<file path="src/rtl/viterbi_frame_ctrl_pkg.sv">
// Shared types and constants for the Viterbi frame sequencer/scorer.
// The LFSR step and counter saturation helpers live here so the top stays readable.
package viterbi_ctrl_pkg;

  typedef enum logic [2:0] {
    IDLE  = 3'd0,
    SEND  = 3'd1,
    FLUSH = 3'd2,
    DRAIN = 3'd3,
    DONE  = 3'd4
  } state_t;

  localparam int          CNT_W        = 16;
  // Right-shifting Fibonacci form: taps 16,14,13,11 map to state bits 0,2,3,5.
  localparam logic [15:0] LFSR_TAPS    = 16'h002D;
  localparam logic [15:0] DEFAULT_SEED = 16'hACE1;

  function automatic logic [15:0] lfsr_step(input logic [15:0] s);
    return {^(s & LFSR_TAPS), s[15:1]};
  endfunction

  function automatic logic [CNT_W-1:0] sat_inc(input logic [CNT_W-1:0] v);
    return (&v) ? v : v + 1'b1;
  endfunction

endpackage

</file>
<file path="src/rtl/viterbi_frame_ctrl_if.sv">
// Handshake/data bundle between the frame controller and the encoder/channel/decoder side.
interface viterbi_frame_ctrl_if;
  import viterbi_ctrl_pkg::*;

  logic             start_i;
  logic             err_en_i;
  logic             decoder_i;
  logic             enable_encoder_o;
  logic             encoder_o;
  logic [1:0]       err_inj_o;
  logic             busy_o;
  logic             done_o;
  logic [CNT_W-1:0] bit_err_ct_o;
  logic [CNT_W-1:0] inj_ct_o;

  modport master (
    output start_i, err_en_i, decoder_i,
    input  enable_encoder_o, encoder_o, err_inj_o, busy_o, done_o, bit_err_ct_o, inj_ct_o
  );

  modport slave (
    input  start_i, err_en_i, decoder_i,
    output enable_encoder_o, encoder_o, err_inj_o, busy_o, done_o, bit_err_ct_o, inj_ct_o
  );
endinterface

</file>
<file path="src/rtl/viterbi_frame_ctrl_ref_delay_line.sv">
// Fixed-latency shift line carrying {valid, bit} of each sent symbol to the scorer.
module ref_delay_line #(
  parameter int DEPTH = 32
) (
  input  logic       clk,
  input  logic       rst,
  input  logic [1:0] i_d,
  output logic [1:0] o_q
);

  generate
    if (DEPTH == 0) begin : g_pass
      assign o_q = i_d;
    end else begin : g_line
      for (genvar gi = 0; gi < DEPTH; gi++) begin : g_stage
        logic [1:0] r_q;
        logic [1:0] w_d;
        if (gi == 0) begin : g_src
          assign w_d = i_d;
        end else begin : g_src
          assign w_d = g_stage[gi-1].r_q;
        end
        always_ff @(posedge clk or negedge rst) begin
          if (!rst) r_q <= 2'b00;
          else      r_q <= w_d;
        end
      end
      assign o_q = g_stage[DEPTH-1].r_q;
    end
  endgenerate

endmodule

</file>
<file path="src/rtl/viterbi_frame_ctrl.sv">
// Frame sequencer: drives LFSR data + flush tail into the encoder, schedules channel
// error injection, and scores decoder output against a latency-aligned reference.
module viterbi_frame_ctrl
  import viterbi_ctrl_pkg::*;
#(
  parameter int          FRAME_LEN = 256,
  parameter int          TAIL      = 2,
  parameter int          DEC_LAT   = 32,
  parameter int          ENC_LAT   = 1,
  parameter int          N         = 4,
  parameter logic [15:0] SEED      = DEFAULT_SEED
) (
  input  logic               clk,
  input  logic               rst,
  viterbi_frame_ctrl_if.slave bus
);

  state_t           r_state, w_next_state;
  logic [15:0]      r_lfsr;
  logic [31:0]      r_sym_ct;
  logic [CNT_W-1:0] r_cmp_ct, r_err_ct, r_inj_ct;
  logic             w_start, w_send, w_in_tx, w_inj_now, w_inj_out, w_cmp_last;
  logic             w_enable, w_enc_bit, w_busy, w_done;
  logic [1:0]       w_dly;

  assign w_start    = (r_state == IDLE) && bus.start_i;
  assign w_send     = (r_state == SEND);
  assign w_in_tx    = w_send || (r_state == FLUSH);
  assign w_inj_now  = w_in_tx && bus.err_en_i && (&r_sym_ct[N-1:0]);
  // Last compare happens this cycle, so DONE lands exactly one cycle after it.
  assign w_cmp_last = w_dly[1] && (r_cmp_ct == CNT_W'(FRAME_LEN - 1));

  always_ff @(posedge clk or negedge rst) begin
    if (!rst) r_state <= IDLE;
    else      r_state <= w_next_state;
  end

  always_comb begin
    w_next_state = r_state;
    case (r_state)
      IDLE:  if (w_start) w_next_state = SEND;
      SEND:  if (w_cmp_last) w_next_state = DONE;
             else if (r_sym_ct == 32'(FRAME_LEN - 1)) w_next_state = (TAIL == 0) ? DRAIN : FLUSH;
      FLUSH: if (w_cmp_last) w_next_state = DONE;
             else if (r_sym_ct == 32'(FRAME_LEN + TAIL - 1)) w_next_state = DRAIN;
      DRAIN: if (w_cmp_last) w_next_state = DONE;
      DONE:  w_next_state = IDLE;
      default: w_next_state = IDLE;
    endcase
  end

  always_comb begin
    w_enable  = 1'b0;
    w_enc_bit = 1'b0;
    w_busy    = 1'b0;
    w_done    = 1'b0;
    case (r_state)
      SEND:  begin w_enable = 1'b1; w_enc_bit = r_lfsr[0]; w_busy = 1'b1; end
      FLUSH: begin w_enable = 1'b1; w_busy = 1'b1; end
      DRAIN: w_busy = 1'b1;
      DONE:  w_done = 1'b1;
      default: ;
    endcase
  end

  assign bus.enable_encoder_o = w_enable;
  assign bus.encoder_o        = w_enc_bit;
  assign bus.busy_o           = w_busy;
  assign bus.done_o           = w_done;
  assign bus.err_inj_o        = {1'b0, w_inj_out};
  assign bus.bit_err_ct_o     = r_err_ct;
  assign bus.inj_ct_o         = r_inj_ct;

  // Injection decision is made on the symbol index, then aligned to the encoder output.
  generate
    if (ENC_LAT == 0) begin : g_inj_comb
      assign w_inj_out = w_inj_now;
    end else begin : g_inj_pipe
      logic [ENC_LAT-1:0] r_inj_pipe;
      always_ff @(posedge clk or negedge rst) begin
        if (!rst) begin
          r_inj_pipe <= '0;
        end else begin
          r_inj_pipe[0] <= w_inj_now;
          for (int i = 1; i < ENC_LAT; i++) r_inj_pipe[i] <= r_inj_pipe[i-1];
        end
      end
      assign w_inj_out = r_inj_pipe[ENC_LAT-1];
    end
  endgenerate

  ref_delay_line #(.DEPTH(DEC_LAT)) u_ref_dly (
    .clk (clk),
    .rst (rst),
    .i_d ({w_send, w_enc_bit}),
    .o_q (w_dly)
  );

  always_ff @(posedge clk or negedge rst) begin
    if (!rst)        r_lfsr <= SEED;
    else if (w_send) r_lfsr <= lfsr_step(r_lfsr);
  end

  always_ff @(posedge clk or negedge rst) begin
    if (!rst) begin
      r_sym_ct <= '0;
      r_cmp_ct <= '0;
      r_err_ct <= '0;
      r_inj_ct <= '0;
    end else if (w_start) begin
      r_sym_ct <= '0;
      r_cmp_ct <= '0;
      r_err_ct <= '0;
      r_inj_ct <= '0;
    end else begin
      if (w_in_tx) r_sym_ct <= r_sym_ct + 32'd1;
      if (w_dly[1]) begin
        r_cmp_ct <= sat_inc(r_cmp_ct);
        if (bus.decoder_i != w_dly[0]) r_err_ct <= sat_inc(r_err_ct);
      end
      if (w_inj_out) r_inj_ct <= sat_inc(r_inj_ct);
    end
  end

endmodule
</file>
<file path="src/flat_wrapper.sv">
// flat-port wrapper written by rule: the top's interface ports become plain ports
module viterbi_frame_ctrl_flat import viterbi_ctrl_pkg::*;
#(
  parameter int          FRAME_LEN = 256,
  parameter int          TAIL      = 2,
  parameter int          DEC_LAT   = 32,
  parameter int          ENC_LAT   = 1,
  parameter int          N         = 4,
  parameter logic [15:0] SEED      = DEFAULT_SEED
)
  (clk, rst, bus_start_i, bus_err_en_i, bus_decoder_i, bus_enable_encoder_o, bus_encoder_o, bus_err_inj_o, bus_busy_o, bus_done_o, bus_bit_err_ct_o, bus_inj_ct_o);
  viterbi_frame_ctrl_if bus_i ();
  input  logic clk;
  input  logic rst;
  input wire logic [$bits(bus_i.start_i)-1:0] bus_start_i;
  input wire logic [$bits(bus_i.err_en_i)-1:0] bus_err_en_i;
  input wire logic [$bits(bus_i.decoder_i)-1:0] bus_decoder_i;
  output wire logic [$bits(bus_i.enable_encoder_o)-1:0] bus_enable_encoder_o;
  output wire logic [$bits(bus_i.encoder_o)-1:0] bus_encoder_o;
  output wire logic [$bits(bus_i.err_inj_o)-1:0] bus_err_inj_o;
  output wire logic [$bits(bus_i.busy_o)-1:0] bus_busy_o;
  output wire logic [$bits(bus_i.done_o)-1:0] bus_done_o;
  output wire logic [$bits(bus_i.bit_err_ct_o)-1:0] bus_bit_err_ct_o;
  output wire logic [$bits(bus_i.inj_ct_o)-1:0] bus_inj_ct_o;
  assign bus_i.start_i = bus_start_i;
  assign bus_i.err_en_i = bus_err_en_i;
  assign bus_i.decoder_i = bus_decoder_i;
  assign bus_enable_encoder_o = bus_i.enable_encoder_o;
  assign bus_encoder_o = bus_i.encoder_o;
  assign bus_err_inj_o = bus_i.err_inj_o;
  assign bus_busy_o = bus_i.busy_o;
  assign bus_done_o = bus_i.done_o;
  assign bus_bit_err_ct_o = bus_i.bit_err_ct_o;
  assign bus_inj_ct_o = bus_i.inj_ct_o;
  viterbi_frame_ctrl #(.FRAME_LEN(FRAME_LEN), .TAIL(TAIL), .DEC_LAT(DEC_LAT), .ENC_LAT(ENC_LAT), .N(N), .SEED(SEED)) u_core (.clk(clk), .rst(rst), .bus(bus_i));
endmodule
</file>
<file path="config.mk">
export PLATFORM = ihp-sg13g2
export DESIGN_NAME = viterbi_frame_ctrl_flat
export DESIGN_NICKNAME = d
export VERILOG_FILES = /design/src/rtl/viterbi_frame_ctrl_pkg.sv /design/src/rtl/viterbi_frame_ctrl_if.sv /design/src/rtl/viterbi_frame_ctrl_ref_delay_line.sv /design/src/rtl/viterbi_frame_ctrl.sv /design/src/flat_wrapper.sv
export SDC_FILE = /design/constraint.sdc
export NUM_CORES = 1
export LEC_CHECK = 0
export ABC_CLOCK_PERIOD_IN_PS = 2500
export BUFFER_PORTS_ARGS = -buffer_cell sg13g2_buf_2
export CORE_MARGIN = 20
export CORE_UTILIZATION = 55
export CTS_BUF_LIST = sg13g2_buf_16
export DETAILED_ROUTE_END_ITERATION = 16
export MAX_ROUTING_LAYER = Metal4
export PLACE_DENSITY = 0.88
export SLEW_MARGIN = 20
export SYNTH_ARGS = -nofsm -noshare
export SYNTH_HDL_FRONTEND = slang
export SYNTH_SLANG_ARGS = --single-unit
</file>
<file path="constraint.sdc">
create_clock -name clk -period 2.5 [get_ports clk]
set_clock_uncertainty 0.1 [all_clocks]
set_input_delay 0.5 -clock clk [delete_from_list [all_inputs] [get_ports clk]]
set_output_delay 0.5 -clock clk [all_outputs]
set_load 0.02 [all_outputs]
</file>
# After elaboration in Yosys (flattened, before gate mapping)
# Cells that the tools add are included.
# word_totals
ff_bits	164
input_bits	5
elab_cells	102
# classes
add_sub_neg	4
eq_ne	15
muxes	23
n_reduce_logical	21
# op_table
cell	n
$mux W16	10
$mux W32	2
$add A16 B1 Y16 const B	3
$reduce_and A16 Y1	3
$add A32 B1 Y32 const B	1
$eq A32 B8 Y1 const B	1
$eq A32 B9 Y1 const B	1
$mux W3	6
$eq A16 B8 Y1 const B	1
$reduce_xor A16 Y1	1
$pmux W3 S4	1
$ne A2 B1 Y1 const B	5
$reduce_and A4 Y1	2
$reduce_bool A2 Y1	4
$eq A3 B2 Y1 const B	2
$logic_and A1 B1 Y1	4
$mux W1	4
$reduce_and A2 Y1	2
$eq A3 B1 Y1 const B	1
$eq A3 B3 Y1 const B	1
$logic_not A3 Y1	1
$ne A3 B2 Y1 const B	1
$ne A3 B3 Y1 const B	1
$reduce_and A3 Y1	1
other kinds (4)	4

# Longest topological paths before layout
# Gate-level depths: netlist (run 1).
# depth
ltp_word	5
mapped_depth	9
mapped_depth_nobuf	6

# By module
# From an unflattened synthesis (run 1), not the netlist that was laid out.
# hier_totals
cells_unflattened	600
hier_area_um2	12450.4
# modules_own_cells
mod	n_inst	cells_per_inst	area_each_um2	seq_area_each_um2
viterbi_frame_ctrl	1	536	9315.1	4898.9
ref_delay_line	1	64	3135.3	3135.3

# Worst setup path after synthesis (run 1)
# Ideal clock, no wire load.
# synth_path
path_type	input to register
from	in bus_decoder_i
to	reg u_core.r_err_ct[3], in the netlist u_core.bus.bit_err_ct_o[3]
arrival_ns	1.248
required_ns	2.282
path_slack_ns	1.034
stages	5
path_cell_list	xor2_1 nand2_1 a21oi_1 nand4_1 mux2_1
# synth_via
elab_chain_len	3
# synth_lines
item	line_no	source
from (decl)	flat_wrapper.sv:17	input wire logic [$bits(bus_i.decoder_i)-1:0] bus_decoder_i;
$ne A1 B1 Y1	viterbi_frame_ctrl.sv:119	if (bus.decoder_i != w_dly[0]) r_err_ct <= sat_inc(r_err_ct);
$reduce_bool A2 Y1 (no line)	--	
$reduce_and A3 Y1 (no line)	--	
to (signal assigned)	viterbi_frame_ctrl.sv:119	
to (decl)	viterbi_frame_ctrl.sv:21	logic [CNT_W-1:0] r_cmp_ct, r_err_ct, r_inj_ct;
# No other way between the ends.
# A chain may end at the register's enable or synchronous reset.

# Worst setup path after layout (run 1)
# layout_path
from	reg u_core.r_sym_ct[6]
to	reg u_core.r_sym_ct[28]
# layout_via
elab_chain_len	3
# layout_lines
item	line_no	source
from (decl)	viterbi_frame_ctrl.sv:20	logic [31:0] r_sym_ct;
from (signal assigned)	viterbi_frame_ctrl.sv:116	if (w_in_tx) r_sym_ct <= r_sym_ct + 32'd1;
$add A32 B1 Y32	viterbi_frame_ctrl.sv:116	
$mux W32	viterbi_frame_ctrl.sv:116	
$mux W32	viterbi_frame_ctrl.sv:110	end else if (w_start) begin
# No other way between the ends. The select of a mux whose other input is x is not followed.

==> run summary, run 1 <==
The flow ran to the end, but the final reports show violations. The final reports fail on fanout limit. The run gives 2.56 ns as the worst path required time.

Number of buffers inserted to repair setup after CTS: 0. STA classifies the critical path endpoint as a register. Measured on the finished design, the core utilization comes to 68.4%.

Buffers inserted to repair hold after CTS numbered 0. Summed over all nets, the switching power comes to 1.56 mW. Max-slew violation count: 0.

At the later pin of the worst-skew pair, clock insertion delay measures 0.28 ns. Setup repair after global routing left no endpoint under its margin. The layout has 879 filler cells. The placer congestion estimate was 0.573. After routing, the total negative slack on setup checks comes to 0 ns. The post-synthesis instance area is 12700 um^2, and the number of synthesis warnings is 1. The total number of tap cells is 0.

The post-placement cell count was 678. The fraction of synthesized area in multiplexers is 2.28%, and the ratio of cells with drive above 1 in the final layout is 13.1%. The detailed router placed 5075 vias in this run. The multi-input combinational cell area is 4160 um^2, and the portion of total power attributed to sequential cells is 50.4%. The H-tree was split into 5 levels.

At the pin with the least slew margin, the transition time is 0.419 ns. The maximum net fanout on the critical path works out to 7. The number of global-route vias before repair is 5067, and the area fraction of the dominant cell type after synthesis is 63.1%.

In this run, the combinational gates consume 7.4% of the power. Derived from the worst setup path, the maximum achievable clock frequency is 551 MHz. The run gives 0 as the initial antenna violation count. At the placement stage, the worst setup path has a slack of 0.809 ns. For this run the aggregate overflow at the end of global routing stands at 0. The filler-free cell count of the finished design was 731; the count of antenna-violating nets left after detailed routing was 0. The area share of and/or/nand/nor cells after synthesis is 20.5%, and the global routing usage summed across all routing layers is 10.6%.

Largest net degree at the start of global routing: 17. Counting the buffers created by CTS gives 49. For the number of nets in the finished design, the log shows 734.

The largest buffer count on any clock path was 3; the number of primary I/O pins was 43. The synthesized design spends more area on one cell type than any other, namely sg13g2_dfrbpq_1. The most instantiated flip-flop cell in the synthesis netlist was sg13g2_dfrbpq_1. In this run the tightest slew margin relative to its limit is 83.3%. The worst ir drop on vdd is 8.84 mV. Power per unit of standard cell area: 595 nW/um^2. Fraction of the cycle the final worst path needs: 72.6%. After technology mapping, the gate count stands at 633. The number of antenna diodes in the final layout is 0.

The detailed-route vias per instance came out at 6.94. TritonCTS built the clock tree. The run gives 0.685 ns as the worst setup slack after layout. The compound-gate portion of the synthesized area was 4.39%. By area the synthesized netlist is led by sg13g2_dfrbpq_1, sg13g2_nor2_1, sg13g2_xnor2_1. The area growth from synthesis to layout is 20.1%. The max-fanout violation count is 1, and the proportion of synthesized chip area in sequential cells is 63.1%. The initial utilization of the core area, before any placement, comes to 56.9%. Cell internal power was estimated by the tool at 7.53 mW. In this run, distinct cell masters in the synthesized netlist total 33. For this run, design rule violations remaining after detail routing come to 0. The floorplan step defined a die boundary enclosing 36900 um^2. The post-detailed-routing wire length came out at 20500 um. The final hold violation count came out at 0.

The overall die width was 192 um; the area share of xor/xnor cells in the synthesized design was 5.47%. The count of cells resized by post-cts repair came out at 0. After synthesis, the largest family of logic cells by area is simple AND/OR/NAND/NOR gates.

Total setup violations reported at the end of the flow: 0. The clock network fraction of total power came out at 42.2%. Counting flops and latches in the post-synthesis netlist gives 164. Class of the tightest hold or removal check: register to register.

The per-cell routed wire length was 28.0 um. The worst setup path is launched from a register. Placed wire-length estimate after detailed placement: 13400 um.

For the critical path arrival, the log shows 1.88 ns. The routed design could run at a clock period as short as 1.81 ns. Input and output buffers added on the ports amount to 41. The start-to-end type of the worst setup path was register to register.

After clock tree synthesis, the clock-pin slew on the worst setup and hold paths is 0.02 ns. The die is 192 um tall. The first global-routing pass estimated 33300 um of wire. The core region is 22400 um^2.

Max-cap violations in this run came to 0. For the net count after synthesis, the log shows 638. Net switching is 17.2% of the power. The tools report the static leakage power as 585 nW. The cell sitting at the root of the clock tree is a sg13g2_buf_16. The iteration-0 DRC count of the detailed router is 338, and the count of standard-cell rows is 39.

In this run the mean area of a mapped cell was 20.1 um^2. The tree built by TritonCTS fans out to 164 sinks. Sequential cell area in the final layout: 8030 um^2.

The pre-antenna-repair detailed-routing pass consisted of 5 iterations.
[final timing paths]
| check | startpoint | to | slack, ns | cells after the start |
|---|---|---|---|---|
| worst max-delay path | u_core.r_sym_ct[6] | u_core.r_sym_ct[28] | 0.69 | 6 |
| worst min-delay path | u_core.u_ref_dly.g_line.g_stage[21].r_q[0] | u_core.u_ref_dly.g_line.g_stage[22].r_q[0] | 0.09 | 0 |
| worst max register to register | u_core.r_sym_ct[6] | u_core.r_sym_ct[28] | 0.69 | 6 |
| worst min register to register | u_core.u_ref_dly.g_line.g_stage[21].r_q[0] | u_core.u_ref_dly.g_line.g_stage[22].r_q[0] | 0.09 | 0 |
| max in group asynchronous | rst | u_core.bus.inj_ct_o[8] | 1.19 | 4 |
| min in group asynchronous | rst | u_core.u_ref_dly.g_line.g_stage[11].r_q[0] | 0.33 | 1 |
[cells in the mapped netlist, types with 9 or more instances]
master           instances
sg13g2_xor2_1           15
sg13g2_and4_1           14
sg13g2_nand3_1          17
sg13g2_nand2_1          42
sg13g2_xnor2_1          33
sg13g2_nor3_1           17
sg13g2_buf_1            33
sg13g2_nor2b_1           9
sg13g2_inv_1            22
sg13g2_o21ai_1          30
sg13g2_dfrbpq_1        164
sg13g2_and3_1           12
sg13g2_nor4_1           28
sg13g2_and2_1           16
sg13g2_mux2_1           16
sg13g2_nor2_1           75
sg13g2_a21oi_1          21
sg13g2_or3_1            11
sg13g2_nand4_1          20
[power groups by stage]
stage / Sequential (mW) / Clock, mW / Combinational [mW]
2_1_floorplan: 4.54 / 0 / 0.500
3_3_place_gp: 4.58 / 0 / 0.626
3_5_place_dp: 4.60 / 0 / 0.654
4_1_cts: 4.59 / 3.87 / 0.672
5_1_grt: 4.63 / 3.99 / 0.745
6_report: 4.58 / 3.84 / 0.675
[critical path: stages, from the launching register on]
cell and delay, ns:
sg13g2_dfrbpq_1 0.25, sg13g2_and4_1 0.28, sg13g2_nand3_1 0.30, sg13g2_or4_2 0.34
sg13g2_buf_1 0.16, sg13g2_nor3_2 0.10, sg13g2_mux2_1 0.18
[stage by stage]
stage | power, mW | cell area, um^2 | hold slack, ns
after global routing | 9.36 | 15300 | 0.0721
after global placement | 5.21 | 13100 | 0.0845
after CTS | 9.13 | 15300 | 0.0867
after floorplan | 5.04 | 12700 | 0.0836
final | 9.10 | 15300 | 0.0888
after detailed placement | 5.26 | 13100 | 0.0842
[final cells by class]
| type | instances | share of cell area [%] |
|---|---|---|
| Clock buffer | 49 | 14.5 |
| Clock inverter | 4 | 0.142 |
| Inverter | 23 | 0.830 |
| Multi-Input combinational cell | 400 | 27.2 |
| Sequential cell | 164 | 52.5 |
| Tie cell | 1 | 0.0474 |
| Timing Repair Buffer | 90 | 4.76 |
[state kept, by name, summed over array words and instances (netlist names), 2 cells and up]
| signal | cells |
|---|---|
| u_core.r_sym_ct | 32 |
| u_core.bus.bit_err_ct_o | 16 |
| u_core.u_ref_dly.g_line.g_stage.r_q | 60 |
| u_core.r_lfsr | 16 |
| u_core.u_ref_dly.o_q | 2 |
| u_core.r_state | 3 |
| u_core.r_cmp_ct | 16 |
| u_core.u_ref_dly.g_line.g_stage.w_d | 2 |
| u_core.bus.inj_ct_o | 16 |
[layout by cell type (no fill, tap or decap), types with 20 or more instances in the layout]
master | netlist | final
sg13g2_buf_2 | 6 | 41
sg13g2_a21oi_1 | 21 | 21
sg13g2_inv_1 | 22 | 26
sg13g2_nor4_1 | 28 | 28
sg13g2_buf_1 | 33 | 49
sg13g2_nand2_1 | 42 | 42
sg13g2_nor2_1 | 75 | 75
sg13g2_dfrbpq_1 | 164 | 164
sg13g2_o21ai_1 | 30 | 30
sg13g2_buf_16 | 0 | 49
sg13g2_xnor2_1 | 33 | 33
sg13g2_nand4_1 | 20 | 20
[cell families (layout without fill, tap and decap cells)]
group                  Yosys count  after routing
other                            1              1
XOR/XNOR                        48             48
flip-flops                     164            164
multiplexers                    16             16
AND/OR/NAND/NOR                278            278
AO/OA/AOI/OAI                   58             58
buffers and inverters           68            166
[per-layer routing]
layer | wire [um] | up-vias | share of wire, % | track usage, %
Metal3 | 8220 | 196 | 40 | 10.7
Metal5 | 0 | - | 0 | -
Metal2 | 11300 | 2389 | 55 | 20.7
Metal4 | 922 | 0 | 4.5 | 0.317
Metal1 | - | 2490 | - | -
Note: power is estimated with default switching activity, not from simulation.
==> run 2: changes to the inputs <==
--- a/config.mk
+++ b/config.mk
@@ -5,7 +5,7 @@
 export SDC_FILE = /design/constraint.sdc
 export NUM_CORES = 1
 export LEC_CHECK = 0
-export ABC_CLOCK_PERIOD_IN_PS = 2500
+export ABC_CLOCK_PERIOD_IN_PS = 1880
 export BUFFER_PORTS_ARGS = -buffer_cell sg13g2_buf_2
 export CORE_MARGIN = 20
 export CORE_UTILIZATION = 55
==> constraint.sdc (replaced) <==
create_clock -name clk -period 1.88 [get_ports clk]
set_clock_uncertainty 0.1 [all_clocks]
set_input_delay 0.376 -clock clk [delete_from_list [all_inputs] [get_ports clk]]
set_output_delay 0.376 -clock clk [all_outputs]
set_load 0.02 [all_outputs]
==> run 2 against run 1 <==
  * The flow still finishes with violations (fanout limit)
  * Sequential power up 33%
  * Non-clock buffer count up 6
  * Global-route usage up 0.070 points
  * Critical path type unchanged
==> run summary, run 2 (synthesis results as in run 1) <==
The flow ran to the end, but the final reports show violations. The checks that failed: fanout limit. The switching power as a share of total power came out at 17.4% (+0.16 points). The number of primary I/O pins came out at 43 (unchanged). In the layout the commonest cells are sg13g2_dfrbpq_1, sg13g2_nor2_1, sg13g2_buf_2. The power per unit of standard cell area came out at 790 nW/um^2 (+33%). Setup repair after global routing left no endpoint under its margin. The number of buffers added on ports is 41 (unchanged). The tools report the multi-input combinational cell area as 4160 um^2 (unchanged). The global-route wire length before repair came out at 33400 um (+0.43%). The via count of the routed design is 5098 (+0.45%).

The sum of negative setup slack is 0 ns (unchanged), and the flip-flop count of the largest register after layout is 60 (unchanged). The detailed-route vias per instance was 6.92 (-0.36%); the die outline area was 36900 um^2 (unchanged). The vertical extent of the die works out to 192 um (unchanged).

Actual slew at the worst max-slew pin: 0.337 ns (-0.0822 ns). For the placer congestion estimate, the log shows 0.573 (about the same). For the number of global-route vias before repair, the log shows 5050 (-0.34%). The clock edge transition at the registers on the reported setup and hold paths was 0.02 ns (about the same); the fraction of the cycle the final worst path needs was 90.4% (+18 points). The per-cell routed wire length was 27.8 um (-0.49%); the initial antenna violation count was 0 (unchanged). The largest buffer count on any clock path is 3 (unchanged), and the max-fanout violation count is 1 (unchanged). The time the final worst path needs with I/O delays and setup is 1.70 ns (-0.116 ns). For the global routing usage summed across all routing layers, the log shows 10.6% (+0.070 points). TritonCTS built the clock tree. The ratio of cells with drive above 1 in the final layout is 14.4% (+1.2 points), and the largest net degree at the start of global routing is 17 (unchanged). Register containing the most flip-flops in the final layout: u_core.u_ref_dly.g_line.g_stage.r_q. The worst hold path depth is 0 (unchanged), and the worst ir drop on vdd is 8.82 mV (-0.16%). The number of H-tree branching levels came out at 5 (unchanged). For the critical path arrival, the log shows 1.76 ns (-0.12 ns).

The number of hold-repair buffers added at the cts stage came out at 0 (unchanged). The run gives 0 (unchanged) as the max-slew violation count. The run gives 942 um (+2.2%) as the length of routed Metal4 wiring. The library cell used most frequently in the layout, excluding fill and tap cells, is sg13g2_dfrbpq_1. Headroom to the max-slew limit: 86.6% (+3.3 points).

In this run the critical register-to-register path is captured at u_core.r_sym_ct[28]. The placed wire-length estimate after detailed placement was 13100 um (-2.1%); the critical path's largest stage delay was 0.31 ns (-0.03 ns). The total number of tap cells is 0 (unchanged). The startpoint identified for the worst hold timing path is u_core.u_ref_dly.g_line.g_stage[17].r_q[1]. The run gives 20500 um (+0.33%) as the post-detailed-routing wire length. The run gives 0.18 ns (-0.50 ns) as the slack of the worst reg-to-reg path. The tools report the initial core utilization as 56.9% (unchanged). The count of antenna-violating nets left after detailed routing is 0 (unchanged). The clock network fraction of total power is 42.0% (-0.2 points).

The number of nets in the finished design came out at 740 (+0.82%). The final total power came out at 12.1 mW (+33%). In the final layout, the registers with the most flip-flops are u_core.u_ref_dly.g_line.g_stage.r_q: 60 flops, u_core.r_sym_ct: 32 flops. Clock latency reported for the late side of the worst-skew pair: 0.28 ns (about the same).

The clock buffer count from CTS came out at 49 (unchanged). The start-to-end type of the worst setup path was register to register. The global route total overflow was 0 (unchanged).

The iteration-0 DRC count of the detailed router is 486 (+44%), and the length of the first detailed-routing pass in iterations is 5 (unchanged). Number of buffers inserted to repair setup after CTS: 0 (unchanged). The tools report the endpoint class of the critical path as a register. The tools report the Metal3 routed wirelength as 8180 um (-0.54%). The worst path required time was 1.94 ns (-0.62 ns).

Walking the worst path, the cells encountered are and4_1 > nand3_1 > or4_2 > buf_1 > nor3_2 > mux2_1. The switching component of the power was 2.11 mW (+35%). Clock tree synthesis selected as its root buffer the cell sg13g2_buf_16. The worst-case reg-to-reg path depth was 6 (unchanged). The Metal2 wire length came out at 11400 um (+0.80%). Count of cells resized by post-cts repair: 0 (unchanged).

For the final standard cell utilization of the core, the log shows 68.8% (+0.34 points). The combinational group share of total power was 7.6% (+0.2 points); the layout overhead on the synthesized area was 20.7%. The logs give 0 (unchanged) for the total DRC errors in the routed layout and 0 (unchanged) for the number of diodes added for antenna fixing. The overall die width is 192 um (unchanged). For the internal power consumption, the log shows 10.0 mW (+33%). The worst register-to-register path begins at u_core.r_sym_ct[6].

The cell with the biggest individual delay on the critical path was sg13g2_or4_2. The static leakage power was 580 nW (-0.89%). The min-delay analysis places its worst path in the category register to register. Final hold violation count: 0 (unchanged).

The endpoint of the worst hold path was u_core.u_ref_dly.g_line.g_stage[18].r_q[1]. Total setup violations reported at the end of the flow: 0 (unchanged). Standard cell core area: 22400 um^2 (unchanged). The highest clock rate is 589 MHz (+6.8%), and the maximum net fanout on the critical path is 8 (+1). Max capacitance violation total: 0 (unchanged). The worst setup path is launched from a register. The count of filler cells inserted in the layout is 867 (-1.4%), and the sequential cell area in the final layout is 8030 um^2 (unchanged). The count of standard-cell rows is 39 (unchanged), and the sink count of the clock tree is 164 (unchanged).

The portion of total power attributed to sequential cells is 50.3% (about the same).
## run 2: cell count changes in the layout (fill, tap and decap cells not counted)
cell and change:
sg13g2_buf_2 +9, sg13g2_buf_1 -4, sg13g2_buf_8 +1
## run 2: power by group through the flow
stage	clock network, mW	registers, mW	logic, mW
2_1_floorplan	0	6.04	0.664
3_3_place_gp	0	6.10	0.848
3_5_place_dp	0	6.13	0.889
4_1_cts	5.13	6.12	0.928
5_1_grt	5.27	6.17	1.03
6_report	5.10	6.11	0.929
## run 2: worst max-delay path by stage
stage	start	to	slack (ns)
after CTS	u_core.r_state[0]	u_core.r_sym_ct[20]	0.18
final	u_core.r_sym_ct[6]	u_core.r_sym_ct[28]	0.18
after global routing	u_core.r_state[0]	u_core.r_sym_ct[20]	0.07
after floorplan	u_core.r_sym_ct[6]	u_core.r_sym_ct[28]	0.44
after global placement	u_core.r_sym_ct[6]	u_core.r_sym_ct[28]	0.29
after detailed placement	u_core.r_sym_ct[5]	u_core.r_sym_ct[28]	0.23
## run 2: critical path, delay by kind of cell, from the launching register on
| kind | cells | cell delay (ns) |
|---|---|---|
| mux | 1 | 0.17 |
| buf+inv | 1 | 0.16 |
| flops | 1 | 0.24 |
| simple gates | 4 | 0.92 |
## run 2: routing by layer
metal / GRT usage (%) / part of all wire, % / vias up
Metal5: - / 0 / -
Metal1: - / - / 2497
Metal3: 10.6 / 40 / 192
Metal2: 21.1 / 56 / 2409
Metal4: 0.268 / 4.6 / 0
## run 2: area by class of cell
class                   instances  area share [%]
flip-flops and latches        164            52.3
tie cells                       1          0.0472
multi-input cells             400            27.0
clock inverters                 4           0.142
repair buffers                 96            5.23
inverters                      23           0.826
clock buffers                  49            14.5
## run 2: stage by stage
stage / instances / instance area (um^2) / setup WS, ns / hold slack, ns
floorplan: 633 / 12700 / 0.444 / 0.0836
global placement: 684 / 13100 / 0.288 / 0.0853
detailed placement: 684 / 13100 / 0.234 / 0.0842
CTS: 737 / 15400 / 0.179 / 0.0808
global route: 737 / 15400 / 0.0696 / 0.0800
finish: 737 / 15400 / 0.181 / 0.0855
==> run 3: changes to the inputs <==
--- a/config.mk
+++ b/config.mk
@@ -13,7 +13,9 @@
 export DETAILED_ROUTE_END_ITERATION = 16
 export MAX_ROUTING_LAYER = Metal4
 export PLACE_DENSITY = 0.88
+export REMOVE_ABC_BUFFERS = 1
 export SLEW_MARGIN = 20
 export SYNTH_ARGS = -nofsm -noshare
 export SYNTH_HDL_FRONTEND = slang
+export SYNTH_HIERARCHICAL = 1
 export SYNTH_SLANG_ARGS = --single-unit
==> run 3 against run 2 <==
  * The run still ends with fanout limit unresolved
  * Sequential cell count unchanged
  * Worst hold slack worse by 0.0014 ns
  * Sequential share of layout area up 0.72 points
  * Global-route usage is 1.3 points higher
  * First-iteration DRC count up 0.82%
  * Final cell count down 3.0%
  * Die area shrank 1.8%
  * Via count up 1.5%
  * Critical path type unchanged
  * Critical endpoint is now u_core/r_sym_ct[11]
==> run summary, run 3 <==
The global-route wire length before repair was 36600 um (+9.6%); the critical path arrival was 1.81 ns (+0.05 ns). The area share of and/or/nand/nor cells after synthesis works out to 19.9% (-0.64 points). Number of nets in the finished design: 718 (-3.0%).

Setup repair after global routing left no endpoint under its margin. The average cell area after synthesis works out to 20.8 um^2 (+3.2%). For the sink count of the clock tree, the log shows 164 (unchanged).

The logs give 0 (unchanged) for the number of hold-repair buffers added at the cts stage and 835 (-3.7%) for the count of filler cells inserted in the layout. The logs give 715 (-3.0%) for the filler-free cell count of the finished design and 22100 um^2 (-0.95%) for the standard cell core area. The critical path's largest stage delay was 0.37 ns (+0.06 ns). The most common cell after layout, fill and taps aside is sg13g2_dfrbpq_1. Vertical extent of the die: 190 um (-0.88%). The area share of xor/xnor cells in the synthesized design came out at 6.76% (+1.3 points).

The iteration-0 DRC count of the detailed router came out at 490 (+0.82%). The tools report the number of global-route vias before repair as 5174 (+2.5%). sg13g2_dfrbpq_1 is the most common cell in the netlist. The global route total overflow came out at 0 (unchanged). The critical path goes through nand3_1 > nor4_2 > buf_1 > nand4_1 > xor2_1 > nor2_1. The headroom to the max-slew limit is 83.6% (-3.0 points), and the max-slew violation count is 0 (unchanged). In the layout the commonest cells are sg13g2_dfrbpq_1, sg13g2_nor2_1, sg13g2_buf_1.

The clock buffer count from CTS was 49 (unchanged); the total setup violations reported at the end of the flow was 0 (unchanged). The endpoint class of the critical path is a register. By area, the combinational part of the netlist is dominated by simple AND/OR/NAND/NOR gates. The logs give 0 ns (unchanged) for the sum of negative setup slack and 0 (unchanged) for the count of cells resized by post-cts repair. Fraction of synthesized area in multiplexers: 1.17% (-1.1 points). Actual slew at the worst max-slew pin: 0.412 ns (+0.0746 ns). Kind of start point of the critical path: a register. The highest clock rate came out at 572 MHz (-2.8%). The logs give 17 (unchanged) for the largest net degree at the start of global routing and 0 (unchanged) for the max capacitance violation total. For the count of standard-cell rows, the log shows 39 (unchanged). The run gives 3950 um^2 (-5.0%) as the multi-input combinational cell area. The per-cell routed wire length is 32.3 um (+16%). The placed wire-length estimate after detailed placement was 13200 um (+0.46%). The run gives 5174 (+1.5%) as the via count of the routed design. The largest registers in the layout are u_core/u_ref_dly/g_line.g_stage.r_q: 60 flops, u_core/r_sym_ct: 32 flops. The class of the tightest hold or removal check is register to register. The final hold violation count is 0 (unchanged), and the fraction of the cycle the final worst path needs is 93.0% (+2.6 points). The global routing usage summed across all routing layers came out at 12.0% (+1.3 points). The most instantiated flip-flop cell in the synthesis netlist is sg13g2_dfrbpq_1.

The number of buffers added on ports was 41 (unchanged). The length of the first detailed-routing pass in iterations is 5 (unchanged), and the register bit total from synthesis is 164 (unchanged). The flow ran to the end, but the final reports show violations.

The run gives 1 (unchanged) as the max-fanout violation count. The checks that failed: fanout limit. The worst hold margin was 0.0841 ns (-0.00144 ns). After synthesis, the cell types taking the most area are sg13g2_dfrbpq_1, sg13g2_nor2_1, sg13g2_xor2_1. The run gives 56.2% (-0.73 points) as the initial core utilization. The cell type with the largest total area after synthesis was sg13g2_dfrbpq_1. The compound-gate portion of the synthesized area was 3.92% (-0.47 points).

The power per unit of standard cell area was 793 nW/um^2 (+0.48%). Clock tree synthesis selected as its root buffer the cell sg13g2_buf_16. The maximum net fanout on the critical path is 7 (-1). The initial antenna violation count was 0 (unchanged). The start-to-end type of the worst setup path is register to register.

The proportion of synthesized chip area in sequential cells was 64.5% (+1.4 points); the overall die width was 190 um (-0.88%). The commonest cells after synthesis are sg13g2_dfrbpq_1, sg13g2_nor2_1, sg13g2_nand2_1, sg13g2_nand3_1, sg13g2_xor2_1. The run gives 0 (unchanged) as the number of buffers inserted to repair setup after CTS.

For the total number of tap cells, the log shows 0 (unchanged). The flip-flop count of the largest register after layout is 60 (unchanged), and the detailed-route vias per instance is 7.24 (+4.6%). The run gives 23100 um (+13%) as the post-detailed-routing wire length.

Cell with the biggest individual delay on the critical path: sg13g2_nor4_2. TritonCTS built the clock tree. The number of unique standard cell types used by synthesis is 35 (+6.1%). Post-synthesis instance total: 600 (-5.2%). The logs give 17.9 mV (+100%) for the worst ir drop on vdd and 43 (unchanged) for the number of primary I/O pins. The run gives 5 (+4) as the number of synthesis warnings.

The total DRC errors in the routed layout was 0 (unchanged). The tools report the number of H-tree branching levels as 5 (unchanged). The sequential cell area in the final layout came out at 8030 um^2 (unchanged).

For the worst path required time, the log shows 1.94 ns (about the same). The pre-CTS setup slack came out at 0.289 ns (+0.0548 ns). The register with the most flip-flops in the final layout is u_core/u_ref_dly/g_line.g_stage.r_q. Die outline area: 36300 um^2 (-1.8%).

The placer congestion estimate was 0.630 (+10%); the ratio of cells with drive above 1 in the final layout was 14.8% (+0.44 points). The post-synthesis instance area was 12500 um^2 (-2.2%); the time the final worst path needs with I/O delays and setup was 1.75 ns (+0.0488 ns). For the post-placement cell count, the log shows 662 (-3.2%). The run gives 589 nW (+1.4%) as the static leakage power. Clock edge transition at the registers on the reported setup and hold paths: 0.02 ns (about the same). The area growth from synthesis to layout is 21.8%. The count of antenna-violating nets left after detailed routing was 0 (unchanged).

The clock latency reported for the late side of the worst-skew pair was 0.29 ns (about the same). For the worst setup slack after layout, the log shows 0.132 ns (-0.0488 ns). The area fraction of the dominant cell type after synthesis was 64.5% (+1.4 points).

The number of diodes added for antenna fixing came out at 0 (unchanged). The largest buffer count on any clock path came out at 3 (unchanged).
-- run 3: per-stage QoR --
stage          power (mW)  util [%]  cell area (um^2)
3_3_place_gp         6.77      58.3             12900
3_5_place_dp         6.84      58.3             12900
6_report             12.0      68.5             15200
4_1_cts              12.0      68.5             15200
2_1_floorplan        6.49         -             12100
5_1_grt              12.3      68.5             15200
-- run 3: area by class of cell --
type	instances	share of cell area, %
clock inverters	4	0.144
multi-input cells	382	26.0
flip-flops and latches	164	53.0
clock buffers	49	14.7
inverters	16	0.574
repair buffers	99	5.56
tie cells	1	0.0479
-- run 3: power by group --
group,switching (mW),internal [mW],total [mW]
registers,0.346,5.76,6.11
logic,0.436,0.341,0.777
clock network,1.37,3.78,5.15
-- run 3: logic make-up (layout without fill, tap and decap cells) --
group | after synthesis | count (layout)
other | 1 | 1
buffers and inverters | 53 | 168
AO/OA/AOI/OAI | 52 | 52
flip-flops | 164 | 164
AND/OR/NAND/NOR | 264 | 264
XOR/XNOR | 58 | 58
multiplexers | 8 | 8
-- run 3: path summary, 6_finish.rpt --
path	start	end	slack, ns	cells after the start
worst max register to register	u_core/r_sym_ct[0]	u_core/r_sym_ct[11]	0.13	6
min in group asynchronous	rst	u_core/u_ref_dly/g_line.g_stage[6].r_q[0]	0.27	1
worst min-delay path	u_core/u_ref_dly/g_line.g_stage[23].r_q[0]	u_core/u_ref_dly/g_line.g_stage[24].r_q[0]	0.08	0
worst min register to register	u_core/u_ref_dly/g_line.g_stage[23].r_q[0]	u_core/u_ref_dly/g_line.g_stage[24].r_q[0]	0.08	0
max in group asynchronous	rst	u_core/r_sym_ct[6]	0.80	4
worst max-delay path	u_core/r_sym_ct[0]	u_core/r_sym_ct[11]	0.13	6
-- run 3: worst max-delay path, delay by kind of cell (launching register included) --
kind	cells	cell delay (ns)
simple gates	4	0.90
flops	1	0.24
xor+xnor	1	0.15
buf+inv	1	0.23
-- run 3: routing by layer --
layer / up-vias / wire (um) / share of wire (%) / track usage [%]
Metal1: 2420 / - / - / -
Metal2: 2493 / 12600 / 54 / 23.5
Metal3: 261 / 9160 / 40 / 11.9
Metal4: 0 / 1410 / 6.1 / 0.618
Metal5: - / 0 / 0 / -
